The PDK used here is ASAP7 with modified .lib files: the timing, capacitance and power values were changed, while the .lef, .gds and wire RC files are unchanged. All results below are for the modified .lib, and differ from what the original PDK gives.

### src/rtl/axi_stream_pkt_rr_arbiter.sv
// Packet-granular round-robin arbiter sharing one AXI Stream datapath between NumInp inputs.
// Latency: one idle arbitration cycle per packet, then beats pass combinationally while locked.
// Backpressure: only the granted input sees out tready; every other input holds tready low.
//
// Ports:
//   clk_i, rst_i      clock and synchronous active-high reset
//   in_req_i/in_rsp_o NumInp input streams (tvalid + payload / tready)
//   out_req_o/out_rsp_i  arbitrated output stream
//   sel_o, locked_o   granted input index and packet-lock flag

package axi_stream_pkt_rr_arbiter_pkg;
  // Default payload layout, used when the instantiating block does not supply its own types.
  typedef struct packed {
    logic [31:0] data;
    logic [3:0]  strb;
    logic [3:0]  keep;
    logic        last;
    logic [0:0]  id;
    logic [0:0]  dest;
    logic [0:0]  user;
  } chan_t;

  typedef struct packed {
    logic  tvalid;
    chan_t t;
  } req_t;

  typedef struct packed {
    logic tready;
  } rsp_t;
endpackage

module axi_stream_pkt_rr_arbiter #(
  parameter int unsigned NumInp  = 4,
  parameter int unsigned IdWidth = 0,
  parameter bit          IdxAsId = 1'b0,
  parameter type axi_stream_req_t = axi_stream_pkt_rr_arbiter_pkg::req_t,
  parameter type axi_stream_rsp_t = axi_stream_pkt_rr_arbiter_pkg::rsp_t,
  localparam int unsigned SelW = $clog2(NumInp)
) (
  input  logic            clk_i,
  input  logic            rst_i,
  input  axi_stream_req_t in_req_i [NumInp],
  output axi_stream_rsp_t in_rsp_o [NumInp],
  output axi_stream_req_t out_req_o,
  input  axi_stream_rsp_t out_rsp_i,
  output logic [SelW-1:0] sel_o,
  output logic            locked_o
);

  localparam int unsigned IdW = $bits(out_req_o.t.id);

  typedef enum logic {
    Idle,
    Locked
  } state_e;

  state_e            state_q;
  logic [SelW-1:0]   grant_q;
  logic [SelW-1:0]   prio_q;

  logic              any_vld;
  logic [SelW-1:0]   pick;
  logic              active;
  logic              last_hs;

  // Round-robin scan starting at prio_q. Only registered state and the tvalid
  // vector feed this, so no tvalid ever reaches a tready.
  always_comb begin
    any_vld = 1'b0;
    pick    = prio_q;
    for (int unsigned k = 0; k < NumInp; k++) begin
      logic [SelW-1:0] cand;
      cand = SelW'((32'(prio_q) + k) % NumInp);
      if (!any_vld && in_req_i[cand].tvalid) begin
        any_vld = 1'b1;
        pick    = cand;
      end
    end
  end

  // Reset gates the outputs immediately so a mid-packet reset truncates at once.
  assign active  = (state_q == Locked) && !rst_i;
  assign last_hs = in_req_i[grant_q].tvalid && out_rsp_i.tready && in_req_i[grant_q].t.last;

  always_ff @(posedge clk_i) begin
    if (rst_i) begin
      state_q <= Idle;
      grant_q <= '0;
      prio_q  <= '0;
    end else begin
      case (state_q)
        Idle: begin
          if (any_vld) begin
            grant_q <= pick;
            state_q <= Locked;
          end
        end
        Locked: begin
          // Grant is only released by the tlast handshake; source gaps keep the lock.
          if (last_hs) begin
            prio_q  <= (grant_q == SelW'(NumInp - 1)) ? '0 : grant_q + 1'b1;
            state_q <= Idle;
          end
        end
        default: state_q <= Idle;
      endcase
    end
  end

  always_comb begin
    out_req_o = '0;
    for (int unsigned k = 0; k < NumInp; k++) begin
      in_rsp_o[k] = '0;
    end
    if (active) begin
      out_req_o = in_req_i[grant_q];
      if (IdxAsId) begin
        out_req_o.t.id = IdW'(grant_q);
      end
      in_rsp_o[grant_q].tready = out_rsp_i.tready;
    end
  end

  assign sel_o    = active ? grant_q : '0;
  assign locked_o = active;

`ifndef SYNTHESIS
  always_ff @(posedge clk_i) begin
    assert (NumInp >= 2);
    assert (!IdxAsId || (IdWidth >= SelW));
  end

  assert property (@(posedge clk_i) disable iff (rst_i)
                   (out_req_o.tvalid && !out_rsp_i.tready) |=> $stable(out_req_o.t));
`endif

endmodule

### config.mk
export PLATFORM = asap7
export DESIGN_NAME = axi_stream_pkt_rr_arbiter
export DESIGN_NICKNAME = d
export VERILOG_FILES = /design/src/rtl/axi_stream_pkt_rr_arbiter.sv
export SDC_FILE = /design/constraint.sdc
export NUM_CORES = 1
export LEC_CHECK = 0
export BUFFER_PORTS_ARGS = -buffer_cell BUFx4_ASAP7_75t_R
export CORE_ASPECT_RATIO = 2
export CORE_MARGIN = 0.5
export CORE_UTILIZATION = 46
export CORNER = TC
export CTS_BUF_LIST = BUFx4_ASAP7_75t_R
export DETAILED_ROUTE_END_ITERATION = 10
export PLACE_DENSITY = 0.95
export SYNTH_ARGS = -nofsm -noshare
export SYNTH_HDL_FRONTEND = slang
export SYNTH_SLANG_ARGS = --single-unit
export TC_NLDM_LIB_FILES = /design/modified/asap7sc7p5t_AO_RVT_TT_nldm_211120.lib /design/modified/asap7sc7p5t_INVBUF_RVT_TT_nldm_220122.lib /design/modified/asap7sc7p5t_OA_RVT_TT_nldm_211120.lib /design/modified/asap7sc7p5t_SIMPLE_RVT_TT_nldm_211120.lib /design/modified/asap7sc7p5t_SEQ_RVT_TT_nldm_220123.lib
### constraint.sdc
# times in ps, capacitances in fF
create_clock -name clk_i -period 535 [get_ports clk_i]
set_input_delay 107 -clock clk_i [delete_from_list [all_inputs] [get_ports clk_i]]
set_output_delay 107 -clock clk_i [all_outputs]
set_load 2 [all_outputs]
### asap7_excerpts/config.mk
# Some lines of asap7/config.mk
# A value set with ?= is a default, which the design's own settings replace.
export DONT_USE_CELLS          = *x1p*_ASAP7* *xp*_ASAP7*
export DONT_USE_CELLS          += SDF* ICG*
export PLACE_DENSITY ?= 0.60
export MIN_ROUTING_LAYER       ?= M2
export MIN_CLK_ROUTING_LAYER   ?= M4
export MAX_ROUTING_LAYER       ?= M7
### asap7_excerpts/tech.lef
# Some lines of asap7/lef/asap7_tech_1x_201209.lef
LAYER M2
  TYPE ROUTING ;
  DIRECTION HORIZONTAL ;
  WIDTH 0.018 ;
  PITCH 0.045 0.036 ;
END M2
LAYER M3
  TYPE ROUTING ;
  DIRECTION VERTICAL ;
  PITCH 0.036 ;
  WIDTH 0.018 ;
END M3
LAYER M4
  TYPE ROUTING ;
  DIRECTION HORIZONTAL ;
  PITCH 0.048 ;
  WIDTH 0.024 ;
END M4
LAYER M5
  TYPE ROUTING ;
  DIRECTION VERTICAL ;
  PITCH 0.048 ;
  WIDTH 0.024 ;
END M5
LAYER M6
  TYPE ROUTING ;
  DIRECTION HORIZONTAL ;
  PITCH 0.064 ;
  WIDTH 0.032 ;
END M6
LAYER M7
  TYPE ROUTING ;
  DIRECTION VERTICAL ;
  PITCH 0.064 ;
  WIDTH 0.032 ;
  TYPE ROUTING ;
  DIRECTION VERTICAL ;
END M7
# Some lines of asap7/lef/asap7sc7p5t_28_R_1x_220121a.lef
SITE asap7sc7p5t
  CLASS CORE ;
  SIZE 0.054 BY 0.270 ;
END asap7sc7p5t
### asap7_excerpts/setRC.tcl
# Some lines of asap7/setRC.tcl
# Resistance in kohm and capacitance in fF, per um of wire. Final timing uses extracted values instead.
set_layer_rc -layer M2 -resistance 4.62311E-02 -capacitance 1.84542E-01
set_layer_rc -layer M3 -resistance 3.63251E-02 -capacitance 1.53955E-01
set_layer_rc -layer M4 -resistance 2.03083E-02 -capacitance 1.89434E-01
set_layer_rc -layer M5 -resistance 1.93005E-02 -capacitance 1.71593E-01
set_layer_rc -layer M6 -resistance 1.18619E-02 -capacitance 1.76146E-01
set_layer_rc -layer M7 -resistance 1.25311E-02 -capacitance 1.47030E-01
set_wire_rc -signal -resistance 3.23151E-02 -capacitance 1.73323E-01
set_wire_rc -clock -resistance 5.13971E-02 -capacitance 1.44549E-01
### asap7_excerpts/modified/cells.lib
/* modified .lib: these are not the original PDK's values */
/* An excerpt, not the whole library; the values are the modified ones that the flow read. Cells:
   for some kinds of gate, the type with the most instances after synthesis of the first run. It
   also covers part of the worst setup path after synthesis of the first run. Some of that path's
   arcs have their delay table, with only the index points near the path's slews and loads. The
   other tables are samples, cut to their first index points. Units and nominal conditions, the same
   in each file, are given once. Other cells, attributes and tables are omitted. */
/* /design/modified/asap7sc7p5t_AO_RVT_TT_nldm_211120.lib (modified) */
library (asap7sc7p5t_AO_RVT_TT_nldm_211120) {
  delay_model : table_lookup;
  capacitive_load_unit (1,ff);
  leakage_power_unit : "1pW";
  time_unit : "1ps";
  voltage_unit : "1V";
  nom_voltage : 0.7;
  lu_table_template (delay_template_7x7_x1) {
    variable_1 : input_net_transition;
    variable_2 : total_output_net_capacitance;
  }
  power_lut_template (power_template_7x7_x1) {
    variable_1 : input_transition_time;
    variable_2 : total_output_net_capacitance;
  }
  cell (AO21x1_ASAP7_75t_R) {
    area : 0.08748;
    leakage_power () {
      value : 174.72;
    }
    pin (Y) {
      direction : output;
      function : "(A1 * A2) + (B)";
      timing () {
        related_pin : "A1";
        timing_sense : positive_unate;
        timing_type : combinational;
        cell_fall (delay_template_7x7_x1) {
          index_1 ("20, 40, 80");
          index_2 ("0.72, 1.44");
          values ( \
            "25.1601, 28.2809", \
            "30.8172, 34.0443", \
            "38.5482, 41.9119" \
          );
        }
      }
      internal_power () {
        related_pin : "B";
        when : "(!A1 * !A2)";
        rise_power (power_template_7x7_x1) {
          index_1 ("5, 10, 20");
          index_2 ("0.72, 1.44");
          values ( \
            "0.145544, 0.151381", \
            "0.139553, 0.145061", \
            "0.133684, 0.138326" \
          );
        }
      }
    }
    pin (A1) {
      direction : input;
      capacitance : 0.583826;
    }
    pin (A2) {
      direction : input;
      capacitance : 0.598521;
    }
    pin (B) {
      direction : input;
      capacitance : 0.599274;
    }
  }
}
/* /design/modified/asap7sc7p5t_INVBUF_RVT_TT_nldm_220122.lib (modified) */
library (asap7sc7p5t_INVBUF_RVT_TT_nldm_211120) {
  lu_table_template (delay_template_7x7_x1) {
    variable_1 : input_net_transition;
    variable_2 : total_output_net_capacitance;
  }
  cell (BUFx2_ASAP7_75t_R) {
    area : 0.0729;
    leakage_power () {
      value : 196.453;
    }
    pin (Y) {
      direction : output;
      function : "A";
    }
    pin (A) {
      direction : input;
      capacitance : 0.598392;
    }
  }
  cell (BUFx3_ASAP7_75t_R) {
    area : 0.08748;
    pin (Y) {
      direction : output;
      function : "A";
      timing () {
        related_pin : "A";
        timing_sense : positive_unate;
        timing_type : combinational;
        cell_fall (delay_template_7x7_x1) {
          index_1 ("20, 40");
          index_2 ("2.88, 5.76, 11.52");
          values ( \
            "35.3851, 40.8403, 50.3351", \
            "44.6141, 50.2501, 60.0283" \
          );
        }
      }
    }
    pin (A) {
      direction : input;
      capacitance : 0.705141;
    }
  }
  cell (INVx1_ASAP7_75t_R) {
    area : 0.04374;
    leakage_power () {
      value : 97.7133;
    }
    pin (Y) {
      direction : output;
      function : "!A";
    }
    pin (A) {
      direction : input;
      capacitance : 0.502142;
    }
  }
  cell (INVx2_ASAP7_75t_R) {
    area : 0.05832;
    pin (Y) {
      direction : output;
      function : "!A";
      timing () {
        related_pin : "A";
        timing_sense : negative_unate;
        timing_type : combinational;
        cell_fall (delay_template_7x7_x1) {
          index_1 ("20, 40, 80");
          index_2 ("2.88, 5.76");
          values ( \
            "17.779, 24.8062", \
            "23.6663, 33.1972", \
            "31.3814, 44.7175" \
          );
        }
      }
    }
    pin (A) {
      direction : input;
      capacitance : 0.966176;
    }
  }
}
/* /design/modified/asap7sc7p5t_OA_RVT_TT_nldm_211120.lib (modified) */
library (asap7sc7p5t_OA_RVT_TT_nldm_211120) {
  lu_table_template (delay_template_7x7_x1) {
    variable_1 : input_net_transition;
    variable_2 : total_output_net_capacitance;
  }
  power_lut_template (power_template_7x7_x1) {
    variable_1 : input_transition_time;
    variable_2 : total_output_net_capacitance;
  }
  cell (OA211x2_ASAP7_75t_R) {
    area : 0.11664;
    leakage_power () {
      value : 242.422;
    }
    pin (Y) {
      direction : output;
      function : "(A1 * B * C) + (A2 * B * C)";
      timing () {
        related_pin : "A2";
        timing_sense : positive_unate;
        timing_type : combinational;
        cell_fall (delay_template_7x7_x1) {
          index_1 ("5, 10");
          index_2 ("1.44, 2.88, 5.76");
          values ( \
            "29.0332, 32.6859, 38.5352", \
            "30.256, 33.898, 39.7354" \
          );
        }
      }
      internal_power () {
        related_pin : "C";
        when : "(!A1 * A2 * B)";
        rise_power (power_template_7x7_x1) {
          index_1 ("5, 10");
          index_2 ("1.44, 2.88, 5.76");
          values ( \
            "0.202521, 0.209173, 0.217672", \
            "0.200399, 0.207201, 0.216285" \
          );
        }
      }
    }
    pin (A1) {
      direction : input;
      capacitance : 0.453926;
    }
    pin (A2) {
      direction : input;
      capacitance : 0.480724;
    }
    pin (B) {
      direction : input;
      capacitance : 0.366245;
    }
    pin (C) {
      direction : input;
      capacitance : 0.376142;
    }
  }
}
/* /design/modified/asap7sc7p5t_SIMPLE_RVT_TT_nldm_211120.lib (modified) */
library (asap7sc7p5t_SIMPLE_RVT_TT_nldm_211120) {
  lu_table_template (delay_template_7x7_x1) {
    variable_1 : input_net_transition;
    variable_2 : total_output_net_capacitance;
  }
  power_lut_template (power_template_7x7_x1) {
    variable_1 : input_transition_time;
    variable_2 : total_output_net_capacitance;
  }
  cell (AND2x2_ASAP7_75t_R) {
    area : 0.08748;
    leakage_power () {
      value : 214.194;
    }
    pin (Y) {
      direction : output;
      function : "(A * B)";
      timing () {
        related_pin : "A";
        timing_sense : positive_unate;
        timing_type : combinational;
        cell_rise (delay_template_7x7_x1) {
          index_1 ("5, 10, 20");
          index_2 ("1.44, 2.88");
          values ( \
            "19.8178, 23.4722", \
            "21.0531, 24.6965", \
            "23.4076, 27.0447" \
          );
        }
      }
      internal_power () {
        related_pin : "B";
        rise_power (power_template_7x7_x1) {
          index_1 ("5, 10");
          index_2 ("1.44, 2.88, 5.76");
          values ( \
            "0.262645, 0.274536, 0.286712", \
            "0.257572, 0.269332, 0.281787" \
          );
        }
      }
    }
    pin (A) {
      direction : input;
      capacitance : 0.434993;
    }
    pin (B) {
      direction : input;
      capacitance : 0.47369;
    }
  }
  cell (NAND2x1_ASAP7_75t_R) {
    area : 0.08748;
    leakage_power () {
      value : 203.455;
    }
    pin (Y) {
      direction : output;
      function : "(!A) + (!B)";
      timing () {
        related_pin : "A";
        timing_sense : negative_unate;
        timing_type : combinational;
        cell_rise (delay_template_7x7_x1) {
          index_1 ("5, 10");
          index_2 ("0.72, 1.44");
          values ( \
            "14.8393, 19.0781", \
            "17.2923, 21.6702" \
          );
        }
      }
    }
    pin (A) {
      direction : input;
      capacitance : 0.910968;
    }
    pin (B) {
      direction : input;
      capacitance : 0.911105;
    }
  }
  cell (NOR2x1_ASAP7_75t_R) {
    area : 0.08748;
    leakage_power () {
      value : 94.3722;
    }
    pin (Y) {
      direction : output;
      function : "(!A * !B)";
      timing () {
        related_pin : "A";
        timing_sense : negative_unate;
        timing_type : combinational;
        cell_rise (delay_template_7x7_x1) {
          index_1 ("5, 10, 20");
          index_2 ("0.72, 1.44, 2.88");
          values ( \
            "15.0987, 19.6631, 28.6548", \
            "17.5449, 22.1452, 31.1837", \
            "21.4286, 26.5476, 35.6346" \
          );
        }
      }
    }
    pin (A) {
      direction : input;
      capacitance : 0.801088;
    }
    pin (B) {
      direction : input;
      capacitance : 0.813744;
    }
  }
  cell (OR2x2_ASAP7_75t_R) {
    area : 0.08748;
    leakage_power () {
      value : 228.283;
    }
    pin (Y) {
      direction : output;
      function : "(A) + (B)";
      timing () {
        related_pin : "A";
        timing_sense : positive_unate;
        timing_type : combinational;
        cell_rise (delay_template_7x7_x1) {
          index_1 ("5, 10");
          index_2 ("1.44, 2.88");
          values ( \
            "23.1757, 27.4016", \
            "25.3855, 29.6314" \
          );
        }
      }
    }
    pin (A) {
      direction : input;
      capacitance : 0.430709;
    }
    pin (B) {
      direction : input;
      capacitance : 0.442649;
    }
  }
  cell (XOR2x2_ASAP7_75t_R) {
    area : 0.16038;
    leakage_power () {
      value : 404.409;
    }
    pin (Y) {
      direction : output;
      function : "(A * !B) + (!A * B)";
      timing () {
        related_pin : "A";
        timing_sense : positive_unate;
        timing_type : combinational;
        when : "!B";
        cell_rise (delay_template_7x7_x1) {
          index_1 ("5, 10");
          index_2 ("1.44, 2.88");
          values ( \
            "22.6214, 26.4579", \
            "23.806, 27.6399" \
          );
        }
      }
    }
    pin (A) {
      direction : input;
      capacitance : 0.985296;
    }
    pin (B) {
      direction : input;
      capacitance : 1.04007;
    }
  }
}
/* /design/modified/asap7sc7p5t_SEQ_RVT_TT_nldm_220123.lib (modified) */
library (asap7sc7p5t_SEQ_RVT_TT_nldm_220123) {
  lu_table_template (delay_template_7x7) {
    variable_1 : input_net_transition;
    variable_2 : total_output_net_capacitance;
  }
  cell (DFFHQNx1_ASAP7_75t_R) {
    area : 0.2916;
    leakage_power () {
      value : 521.503;
    }
    pin (QN) {
      direction : output;
      function : "IQN";
      timing () {
        related_pin : "CLK";
        timing_sense : non_unate;
        timing_type : rising_edge;
        cell_rise (delay_template_7x7) {
          index_1 ("5, 10, 20");
          index_2 ("0.72, 1.44");
          values ( \
            "58.607, 64.6981", \
            "60.7641, 66.8621", \
            "64.837, 70.9368" \
          );
        }
      }
    }
    pin (CLK) {
      direction : input;
      capacitance : 0.379789;
    }
    pin (D) {
      direction : input;
      capacitance : 0.447058;
    }
    ff (IQN,IQNN) {
      clocked_on : "CLK";
      next_state : "!D";
    }
  }
}
(results with the modified .lib)
The excerpt's cells in the synthesized netlist of the first run
{ "synth_cells_by_type": {"columns": ["lib_cell", "count", "area_um2"], "rows": [
  ["AO21x1", 92, 8.048],
  ["AND2x2", 90, 7.873],
  ["BUFx2", 75, 5.468],
  ["OA211x2", 50, 5.832],
  ["OR2x2", 43, 3.762],
  ["INVx1", 13, 0.569],
  ["NAND2x1", 7, 0.612],
  ["DFFHQNx1", 5, 1.458],
  ["NOR2x1", 5, 0.437],
  ["XOR2x2", 1, 0.160],
  ["BUFx3", 1, 0.087],
  ["INVx2", 1, 0.058],
  ["other types (10)", 28, 3.149],
  ["total", 411, 37.514]
]} }

Slew, load and delay along the worst setup path after synthesis of the first run
No wires, ideal clock.
{ "synth_launch": {"kind": "reg2out", "launch_clk_at_ps": 0.0} }
{ "synth_arcs": {"columns": ["lib_cell", "arc", "edge_in_out", "input_transition_ps", "fanout", "load_fF", "arc_delay_ps"], "rows": [
  ["DFFHQNx1", "CLK to QN", "rise to rise", 0.0, 1, 1.35, 61.7],
  ["BUFx6f", "A to Y", "rise to rise", 29.9, 9, 7.13, 37.4],
  ["INVx2", "A to Y", "rise to fall", 22.3, 8, 4.89, 23.6],
  ["BUFx3", "A to Y", "fall to fall", 28.2, 10, 5.77, 44.7],
  ["BUFx2", "A to Y", "fall to fall", 26.1, 10, 5.42, 48.8],
  ["AO21x1", "A1 to Y", "fall to fall", 33.3, 1, 0.48, 27.9],
  ["OA211x2", "A2 to Y", "fall to fall", 9.2, 1, 0.60, 27.9],
  ["BUFx2", "A to Y", "fall to fall", 11.7, 1, 2.00, 32.1]
]} }
{ "synth_path_end": {"arrival_time_ps": 304.1, "required_time_ps": 428.0, "path_slack_ps": 123.9} }

(results with the modified .lib)
==> results of run 1 <==
sequential cells by signal (all words and copies together) (netlist names):
name and flops:
prio_q 2, state_q 1, grant_q 2
per-stage QoR:
| step | setup slack, ps | area (um2) | utilization, % | instances |
|---|---|---|---|---|
| global placement | 80.0 | 58.8 | 73.4 | 667 |
| detailed placement | 79.2 | 58.8 | 73.4 | 667 |
| global route | 1.47 | 59.2 | 73.8 | 671 |
| floorplan | 124 | 37.5 | - | 411 |
| finish | 9.68 | 59.2 | 73.8 | 671 |
| CTS | 13.5 | 59.2 | 73.8 | 671 |
cell usage in the layout, fill, tap and decap left out:
| cell type | Yosys | routed |
|---|---|---|
| BUFx4 | 0 | 237 |
| AO21x1 | 92 | 92 |
| AND2x2 | 90 | 90 |
| OA211x2 | 50 | 50 |
| OR2x2 | 43 | 43 |
| INVx1 | 13 | 13 |
| NAND2x1 | 7 | 7 |
| BUFx3 | 1 | 7 |
| AND4x1 | 6 | 6 |
| OR3x1 | 6 | 6 |
| NOR2x1 | 5 | 5 |
| OR4x1 | 4 | 4 |
| AND3x1 | 3 | 3 |
| DFFHQNx1 | 5 | 3 |
| DFFHQNx2 | 0 | 2 |
| INVx2 | 1 | 1 |
| INVx4 | 0 | 1 |
| AOI211x1 | 1 | 1 |
| NOR3x1 | 1 | 1 |
| OR5x1 | 1 | 1 |
| OA21x2 | 1 | 1 |
| AOI221x1 | 1 | 1 |
| XOR2x2 | 1 | 1 |
| BUFx6f | 4 | 1 |
layout make-up:
cell class / count / area (um2) / area share [%]
well taps: 94 / 2.74 / 4.63
flip-flops and latches: 5 / 1.49 / 2.51
inverters: 14 / 0.671 / 1.13
clock buffers: 3 / 0.306 / 0.517
multi-input cells: 312 / 29.3 / 49.5
clock inverters: 1 / 0.0437 / 0.0739
repair buffers: 242 / 24.6 / 41.6
cells by family after synthesis:
logic type             share of synthesized area, %
AND/OR/NAND/NOR                                39.4
AO/OA/AOI/OAI                                  38.3
buffers and inverters                          18.0
flip-flops                                     3.89
XOR/XNOR                                      0.428
worst min path at each step:
stage,from,endpoint,slack [ps]
floorplan,prio_q[0],grant_q[0],101
finish,rst_i,grant_q[1],68
detailed placement,prio_q[0],grant_q[0],109
global placement,prio_q[0],grant_q[0],105
global route,rst_i,grant_q[1],68
CTS,rst_i,grant_q[1],67
power groups by stage:
stage	sequential (mW)	combinational [mW]	clock, mW
finish	0.0166	0.156	0.0131
global route	0.0166	0.162	0.0135
CTS	0.0166	0.156	0.0131
detailed placement	0.0170	0.156	0
global placement	0.0169	0.154	0
floorplan	0.0164	0.115	0
critical path: stages (launching register included):
cell and delay (ps):
DFFHQNx2 92, BUFx3 79, AND2x2 44, AO21x1 22
OR2x2 27, OA211x2 33, BUFx4 42
per-layer routing:
metal,up-vias,share of wire [%],track usage (%)
M7,-,0,0
M6,0,0,0
M5,0,4.6,4.10
M4,71,21,9.25
M3,412,44,25.3
M2,2043,31,28.3
M1,1701,-,-
==> results.json, run 1 <==
{
  "run_status": "completed",
  "coreArea_um2": 80.2,
  "clockBufferDepth": 2,
  "crit_path_max_fanout": 37,
  "antenna_left": 0,
  "avgRoutedWirePerCell_um": 1.71,
  "swShare_pct": 30.9,
  "placementRows": 47,
  "pwr-share-seq_pct": 8.9,
  "drc": 0,
  "viasPerCell": 6.30,
  "syn_to_final_growth_pct": 57.8,
  "min_period_ps": 525,
  "holdWs_ps": 67.8,
  "avgSynthCellArea_um2": 0.0913,
  "dpl.hpwl_um": 932,
  "die_h_um": 13.8,
  "synth_top_area_share_pct": 21.5,
  "drt-m2-wl_um": 355,
  "power.leakage_nw": 91.8,
  "diodes": 0,
  "dr.pass1.iters": 4,
  "cp-endpoint": "out_req_o[33]",
  "grt_pass1_vias": 4126,
  "finalWirelength_mm": 1.15,
  "finalCritPeriodShare_pct": 98.2,
  "critPathArrivalTime_ps": 418,
  "worstPathRequired_ps": 428,
  "combPwrFrac_pct": 84.0,
  "gp_congestion": 0.622,
  "layout-drive-gt1-share_pct": 75.2,
  "worstMarginPinSlew_ps": 150,
  "min_path_cells": 2,
  "synthesis.nets": 594,
  "synthTopCellsByCount": "92 x AO21x1, 90 x AND2x2, 75 x BUFx2, 50 x OA211x2, 43 x OR2x2",
  "postCtsSetupBuffers": 0,
  "first_iter_violations": 98,
  "startpoint_type": "flop",
  "ys_ff_latch": 5,
  "holdCritPathClass": "input pin to flop",
  "setup_tns_ps": 0,
  "cts.repair.resized": 0,
  "rr_worst_depth": 6,
  "grt_max_degree": 58,
  "cts_buffers": 3,
  "synth.distinct_cells": 22,
  "startpoint": "grant_q[1]",
  "die-area_um2": 102,
  "start_util_pct": 46.8,
  "ys_top_cells_by_area": "AO21x1 21%, AND2x2 21%, OA211x2 16%",
  "fp.dieW_um": 7.39,
  "grt_overflow": 0,
  "wl_m3_um": 501,
  "skew_ps": 1.66,
  "slew_headroom_pct": 53.2,
  "cts_tree": "built",
  "grt_usage_pct": 13.6,
  "setup_violations": 0,
  "grt_first_pass_wirelength_mm": 1.79,
  "ioPinCount": 235,
  "fillers": 474,
  "syn_area_um2": 37.5,
  "power_mw": 0.185,
  "p_clk_share_pct": 7.1,
  "reg2reg_to": "prio_q[0]",
  "cts_max_level": 1,
  "p_per_area_nw_per_um2": 3130,
  "cts.sinks": 5,
  "regToRegSetupSlack_ps": 152,
  "async_reset_ff_share_pct": 0,
  "portBuffers": 234,
  "power_switching_mw": 0.0572,
  "synth.largest_area_cell": "AO21x1",
  "end_kind": "primary output",
  "via_count": 4227,
  "drv_cap": 0,
  "hold_violations": 0,
  "fmax_mhz": 1900,
  "ys_warn_count": 1,
  "internal_power_mw": 0.128,
  "yosysMostFrequentCell": "AO21x1",
  "crit_type": "flop to primary output",
  "path_clk_slew_ps": 16,
  "synth_flop_cell": "DFFHQNx1",
  "timing.rr.start": "grant_q[1]",
  "nets": 761,
  "clock-root-buffer": "BUFx4",
  "rsz0062_at_grt": "false",
  "postCtsHoldBufs": 0,
  "routed-wl-m4_um": 235,
  "finalMaxSlewViolations": 0,
  "clk_latency_ps": 68,
  "ir_drop_mv": 0.802,
  "postSynthCellCount": 411,
  "ys_seq_area_share_pct": 3.89
}
Note: power is estimated with default switching activity, not from simulation.
==> inputs of run 2 (changes only) <==
Settings changed: CORE_MARGIN 0.5 to 1.
(results with the modified .lib)
==> run 2 against run 1 <==
Against the previous run:
- global-route usage is 1.7 points lower
- die area grew 22%
- sequential share of layout area is essentially flat
- critical path depth is the same
- combinational power hardly changed
- core utilization up 0.29 points
- largest cell class unchanged
- critical endpoint is now out_req_o[30]
- final area up 0.39%
- non-clock buffer count stayed put
- register-to-register slack lost 6 ps
- total power rose by 0.37%
- flip-flop and latch count unchanged
==> results.json, run 2 (synthesis gave the netlist of run 1 again) <==
{
  "largestRegisters": "grant_q: 2 flops, prio_q: 2 flops, state_q: 1 flops",
  "critPathArrivalTime_ps": 406,
  "die-area_um2": 124,
  "wl_m3_um": 513,
  "coreArea_um2": 80.2,
  "gp_congestion": 0.573,
  "multiInputGateArea_um2": 29.3,
  "cts.repair.resized": 0,
  "ioPinCount": 235,
  "fillers": 420,
  "power.leakage_nw": 92.6,
  "layout_common_cells": "237 x BUFx4, 92 x AO21x1, 90 x AND2x2",
  "drv_cap": 0,
  "grt_first_pass_wirelength_mm": 1.89,
  "slew_headroom_pct": 56.4,
  "skew_ps": 1.14,
  "finalCritPeriodShare_pct": 95.9,
  "layout-drive-gt1-share_pct": 75.2,
  "placementRows": 47,
  "startpoint_type": "flop",
  "antenna_left": 0,
  "avgRoutedWirePerCell_um": 1.82,
  "drc": 0,
  "min_path_cells": 2,
  "clockBufferDepth": 2,
  "viasPerCell": 6.25,
  "postCtsHoldBufs": 0,
  "setup_violations": 0,
  "grt_pass1_vias": 4164,
  "grt_usage_pct": 12.0,
  "fp.dieW_um": 8.39,
  "via_count": 4193,
  "rsz0062_at_grt": "false",
  "cts.sinks": 5,
  "fmax_mhz": 1950,
  "die_h_um": 14.8,
  "holdCritPathClass": "input pin to flop",
  "diodes": 0,
  "place_ws_ps": 103,
  "first_iter_violations": 101,
  "finalWirelength_mm": 1.22,
  "dpl.hpwl_mm": 1.03,
  "worstMarginPinSlew_ps": 140,
  "postCtsSetupBuffers": 0,
  "cts_buffers": 3,
  "nets": 761,
  "start_util_pct": 46.8,
  "min_period_ps": 513,
  "cts_tree": "built",
  "regArea_um2": 1.49,
  "grt_max_degree": 60,
  "crit_path_max_fanout": 59,
  "clk_latency_ps": 68,
  "drt-m2-wl_um": 349,
  "grt_overflow": 0,
  "power_mw": 0.186,
  "finalMaxSlewViolations": 0,
  "hold_violations": 0,
  "layout_setup_ws_ps": 22.1,
  "end_kind": "primary output",
  "clock-root-buffer": "BUFx4",
  "path_clk_slew_ps": 16,
  "dr.pass1.iters": 4,
  "syn_to_final_growth_pct": 58.4,
  "rr_worst_depth": 5,
  "setup_tns_ps": 0,
  "ir_drop_mv": 0.948,
  "p_per_area_nw_per_um2": 3130,
  "cts_max_level": 1,
  "run_status": "completed",
  "portBuffers": 234,
  "crit_type": "flop to primary output",
  "routed-wl-m4_um": 306,
  "layout_commonest_cell": "BUFx4",
  "worstPathRequired_ps": 428
}
## run 2: worst max-delay path, stage by stage (launching register included)
cell      delay, ps
DFFHQNx2         88
BUFx6f           59
AND2x2           44
AO21x1           23
OR2x2            28
OA211x2          33
BUFx4            41
## run 2: final cells by class
type / instances / share of cell area [%]
Timing Repair Buffer: 242 / 41.9
Clock inverter: 1 / 0.0736
Clock buffer: 3 / 0.515
Multi-Input combinational cell: 312 / 49.3
Inverter: 14 / 1.13
Sequential cell: 5 / 2.50
Tap cell: 94 / 4.61
## run 2: layer usage
layer	share of wire, %	global-route usage, %
M7	0	0
M6	0	0
M5	4.0	3.05
M4	25	10.6
M3	42	22.8
M2	29	22.5
## run 2: power by group
part           internal (mW)  total (mW)  leakage (nW)  switching, mW
Sequential            0.0151      0.0168          2.79        0.00171
Clock                0.00887      0.0132         0.565        0.00431
Combinational          0.105       0.156          89.2         0.0513
Total                  0.129       0.186          92.6         0.0573
## run 2: stage by stage
stage	cell area (um2)	cells	utilization [%]	hold slack [ps]
floorplan	37.5	411	-	101
global placement	59.1	667	73.7	106
CTS	59.4	671	74.1	67.1
detailed placement	59.1	667	73.7	114
global route	59.4	671	74.1	66.6
finish	59.4	671	74.1	67.7
## run 2: path summary, 6_finish.rpt
| kind | start | endpoint | slack [ps] |
|---|---|---|---|
| max | grant_q[1] | out_req_o[30] | 22 |
| min | rst_i | grant_q[1] | 68 |
| max reg2reg | grant_q[0] | prio_q[1] | 147 |
| min reg2reg | prio_q[0] | grant_q[0] | 115 |
==> inputs of run 3 (changes only) <==
==> constraint.sdc (replaced) <==
# times in ps, capacitances in fF
create_clock -name clk_i -period 600 [get_ports clk_i]
set_input_delay 90 -clock clk_i [delete_from_list [all_inputs] [get_ports clk_i]]
set_output_delay 90 -clock clk_i [all_outputs]
set_load 2 [all_outputs]
(results with the modified .lib)
==> run 3 against run 2 <==
Against the previous run:
- routed wire length shrank 0.33%
- final area down 0.98%
- combinational power down 12%
- sequential power down 12%
- register-to-register slack improved by 68 ps
- die area stayed put
- largest power group unchanged
==> results.json, run 3 (synthesis gave the netlist of run 1 again) <==
{
  "run_status": "completed",
  "fin_area_um2": 58.8,
  "ioPinCount": 235,
  "avgRoutedWirePerCell_um": 1.82,
  "postCtsSetupBuffers": 0,
  "start_util_pct": 46.8,
  "power.leakage_nw": 91.0,
  "setup_tns_ps": 0,
  "die-area_um2": 124,
  "rsz0062_at_grt": "false",
  "layout_commonest_cell": "BUFx4",
  "power_switching_mw": 0.0509,
  "combPwrFrac_pct": 83.9,
  "finalWirelength_mm": 1.21,
  "cp_slowest_cell": "DFFHQNx2",
  "hold_violations": 0,
  "postCtsHoldBufs": 0,
  "placementRows": 47,
  "syn_to_final_growth_pct": 56.8,
  "path_cells": "BUFx6f > AND2x2 > AO21x1 > OR2x2 > OA211x2 > BUFx4",
  "first_iter_violations": 107,
  "portBuffers": 234,
  "clockBufferDepth": 2,
  "swShare_pct": 30.9,
  "fmax_mhz": 1940,
  "end_kind": "primary output",
  "nets": 757,
  "path_clk_slew_ps": 16,
  "dr.pass1.iters": 4,
  "power_mw": 0.165,
  "startpoint_type": "flop",
  "p_clk_share_pct": 7.2,
  "crit_type": "flop to primary output",
  "drc": 0,
  "finalMaxSlewViolations": 0,
  "viasPerCell": 6.18,
  "cts_max_level": 1,
  "slew_headroom_pct": 23.1,
  "layout_common_cells": "237 x BUFx4, 92 x AO21x1, 90 x AND2x2",
  "ir_drop_mv": 1.00,
  "critPathArrivalTime_ps": 426,
  "final_cells": 667,
  "grt_usage_pct": 11.7,
  "antenna_left": 0,
  "clk_latency_ps": 68,
  "p_per_area_nw_per_um2": 2800,
  "setup_violations": 0,
  "internal_power_mw": 0.114,
  "slowest_delay_ps": 88,
  "cts_tree": "built",
  "drv_cap": 0,
  "via_count": 4119,
  "pwr-share-seq_pct": 8.9,
  "clock-root-buffer": "BUFx4",
  "die_h_um": 14.8,
  "layout-drive-gt1-share_pct": 75.0,
  "worstPathRequired_ps": 510,
  "fp.dieW_um": 8.39,
  "gp_congestion": 0.565,
  "cts.sinks": 5,
  "grt_pass1_vias": 4011,
  "dpl.hpwl_um": 981,
  "postPlaceCellArea_um2": 58.5,
  "cts_buffers": 3,
  "cts.repair.resized": 0,
  "worstMarginPinSlew_ps": 246,
  "diodes": 0,
  "holdCritPathClass": "input pin to flop",
  "critPathBufInv": 2,
  "place_inst": 663,
  "grt_overflow": 0,
  "skew_ps": 1.25,
  "largestRegisters": "grant_q: 2 flops, prio_q: 2 flops, state_q: 1 flops",
  "coreArea_um2": 80.2,
  "path_delay_family": "buffers and inverters",
  "crit_path_max_fanout": 72,
  "finalCritPeriodShare_pct": 86.0,
  "min_period_ps": 516,
  "utilization_pct": 73.4,
  "grt_first_pass_wirelength_mm": 1.86,
  "grt_max_degree": 90
}
[run 3: metrics by stage]
stage / setup WS (ps) / hold WS [ps]
2_1_floorplan: 206 / 85.4
3_3_place_gp: 163 / 110
3_5_place_dp: 158 / 111
4_1_cts: 104 / 48.9
5_1_grt: 84.8 / 50.1
6_report: 84.0 / 49.3
[run 3: per-layer routing]
metal,up-vias,routed length (um),GRT usage [%]
M4,60,308,11.1
M5,0,53,2.81
M7,-,0,0
M6,0,0,0
M1,1693,-,-
M2,1985,370,23.8
M3,381,482,20.6
[run 3: area by class of cell]
cell class | instances | area (um2)
clock buffer | 3 | 0.306
clock inverter | 1 | 0.0437
fill | 448 | 21.3
inverter | 14 | 0.671
multi-input combinational | 312 | 29.3
sequential | 5 | 1.49
tap | 94 | 2.74
timing repair buffer | 238 | 24.3
[run 3: worst paths after layout]
| kind | from | endpoint | slack, ps | depth (start not counted) |
|---|---|---|---|---|
| min | rst_i | grant_q[1] | 49 | 2 |
| min reg2reg | prio_q[0] | grant_q[0] | 110 | 2 |
| max | grant_q[1] | out_req_o[37] | 84 | 6 |
| max reg2reg | grant_q[0] | prio_q[0] | 215 | 5 |
[run 3: worst reg2reg max path: cells and delay by family (launching register included)]
kind                   cells  stage delay, ps
AO/OA/AOI/OAI              2             119
buffers and inverters      1              78
flip-flops                 1              74
AND/OR/NAND/NOR            2             100
[run 3: power by group through the flow]
stage / combinational [mW] / sequential (mW) / clock, mW
floorplan: 0.103 / 0.0146 / 0
global placement: 0.137 / 0.0150 / 0
detailed placement: 0.138 / 0.0150 / 0
CTS: 0.138 / 0.0146 / 0.0118
global route: 0.144 / 0.0147 / 0.0121
finish: 0.138 / 0.0147 / 0.0119
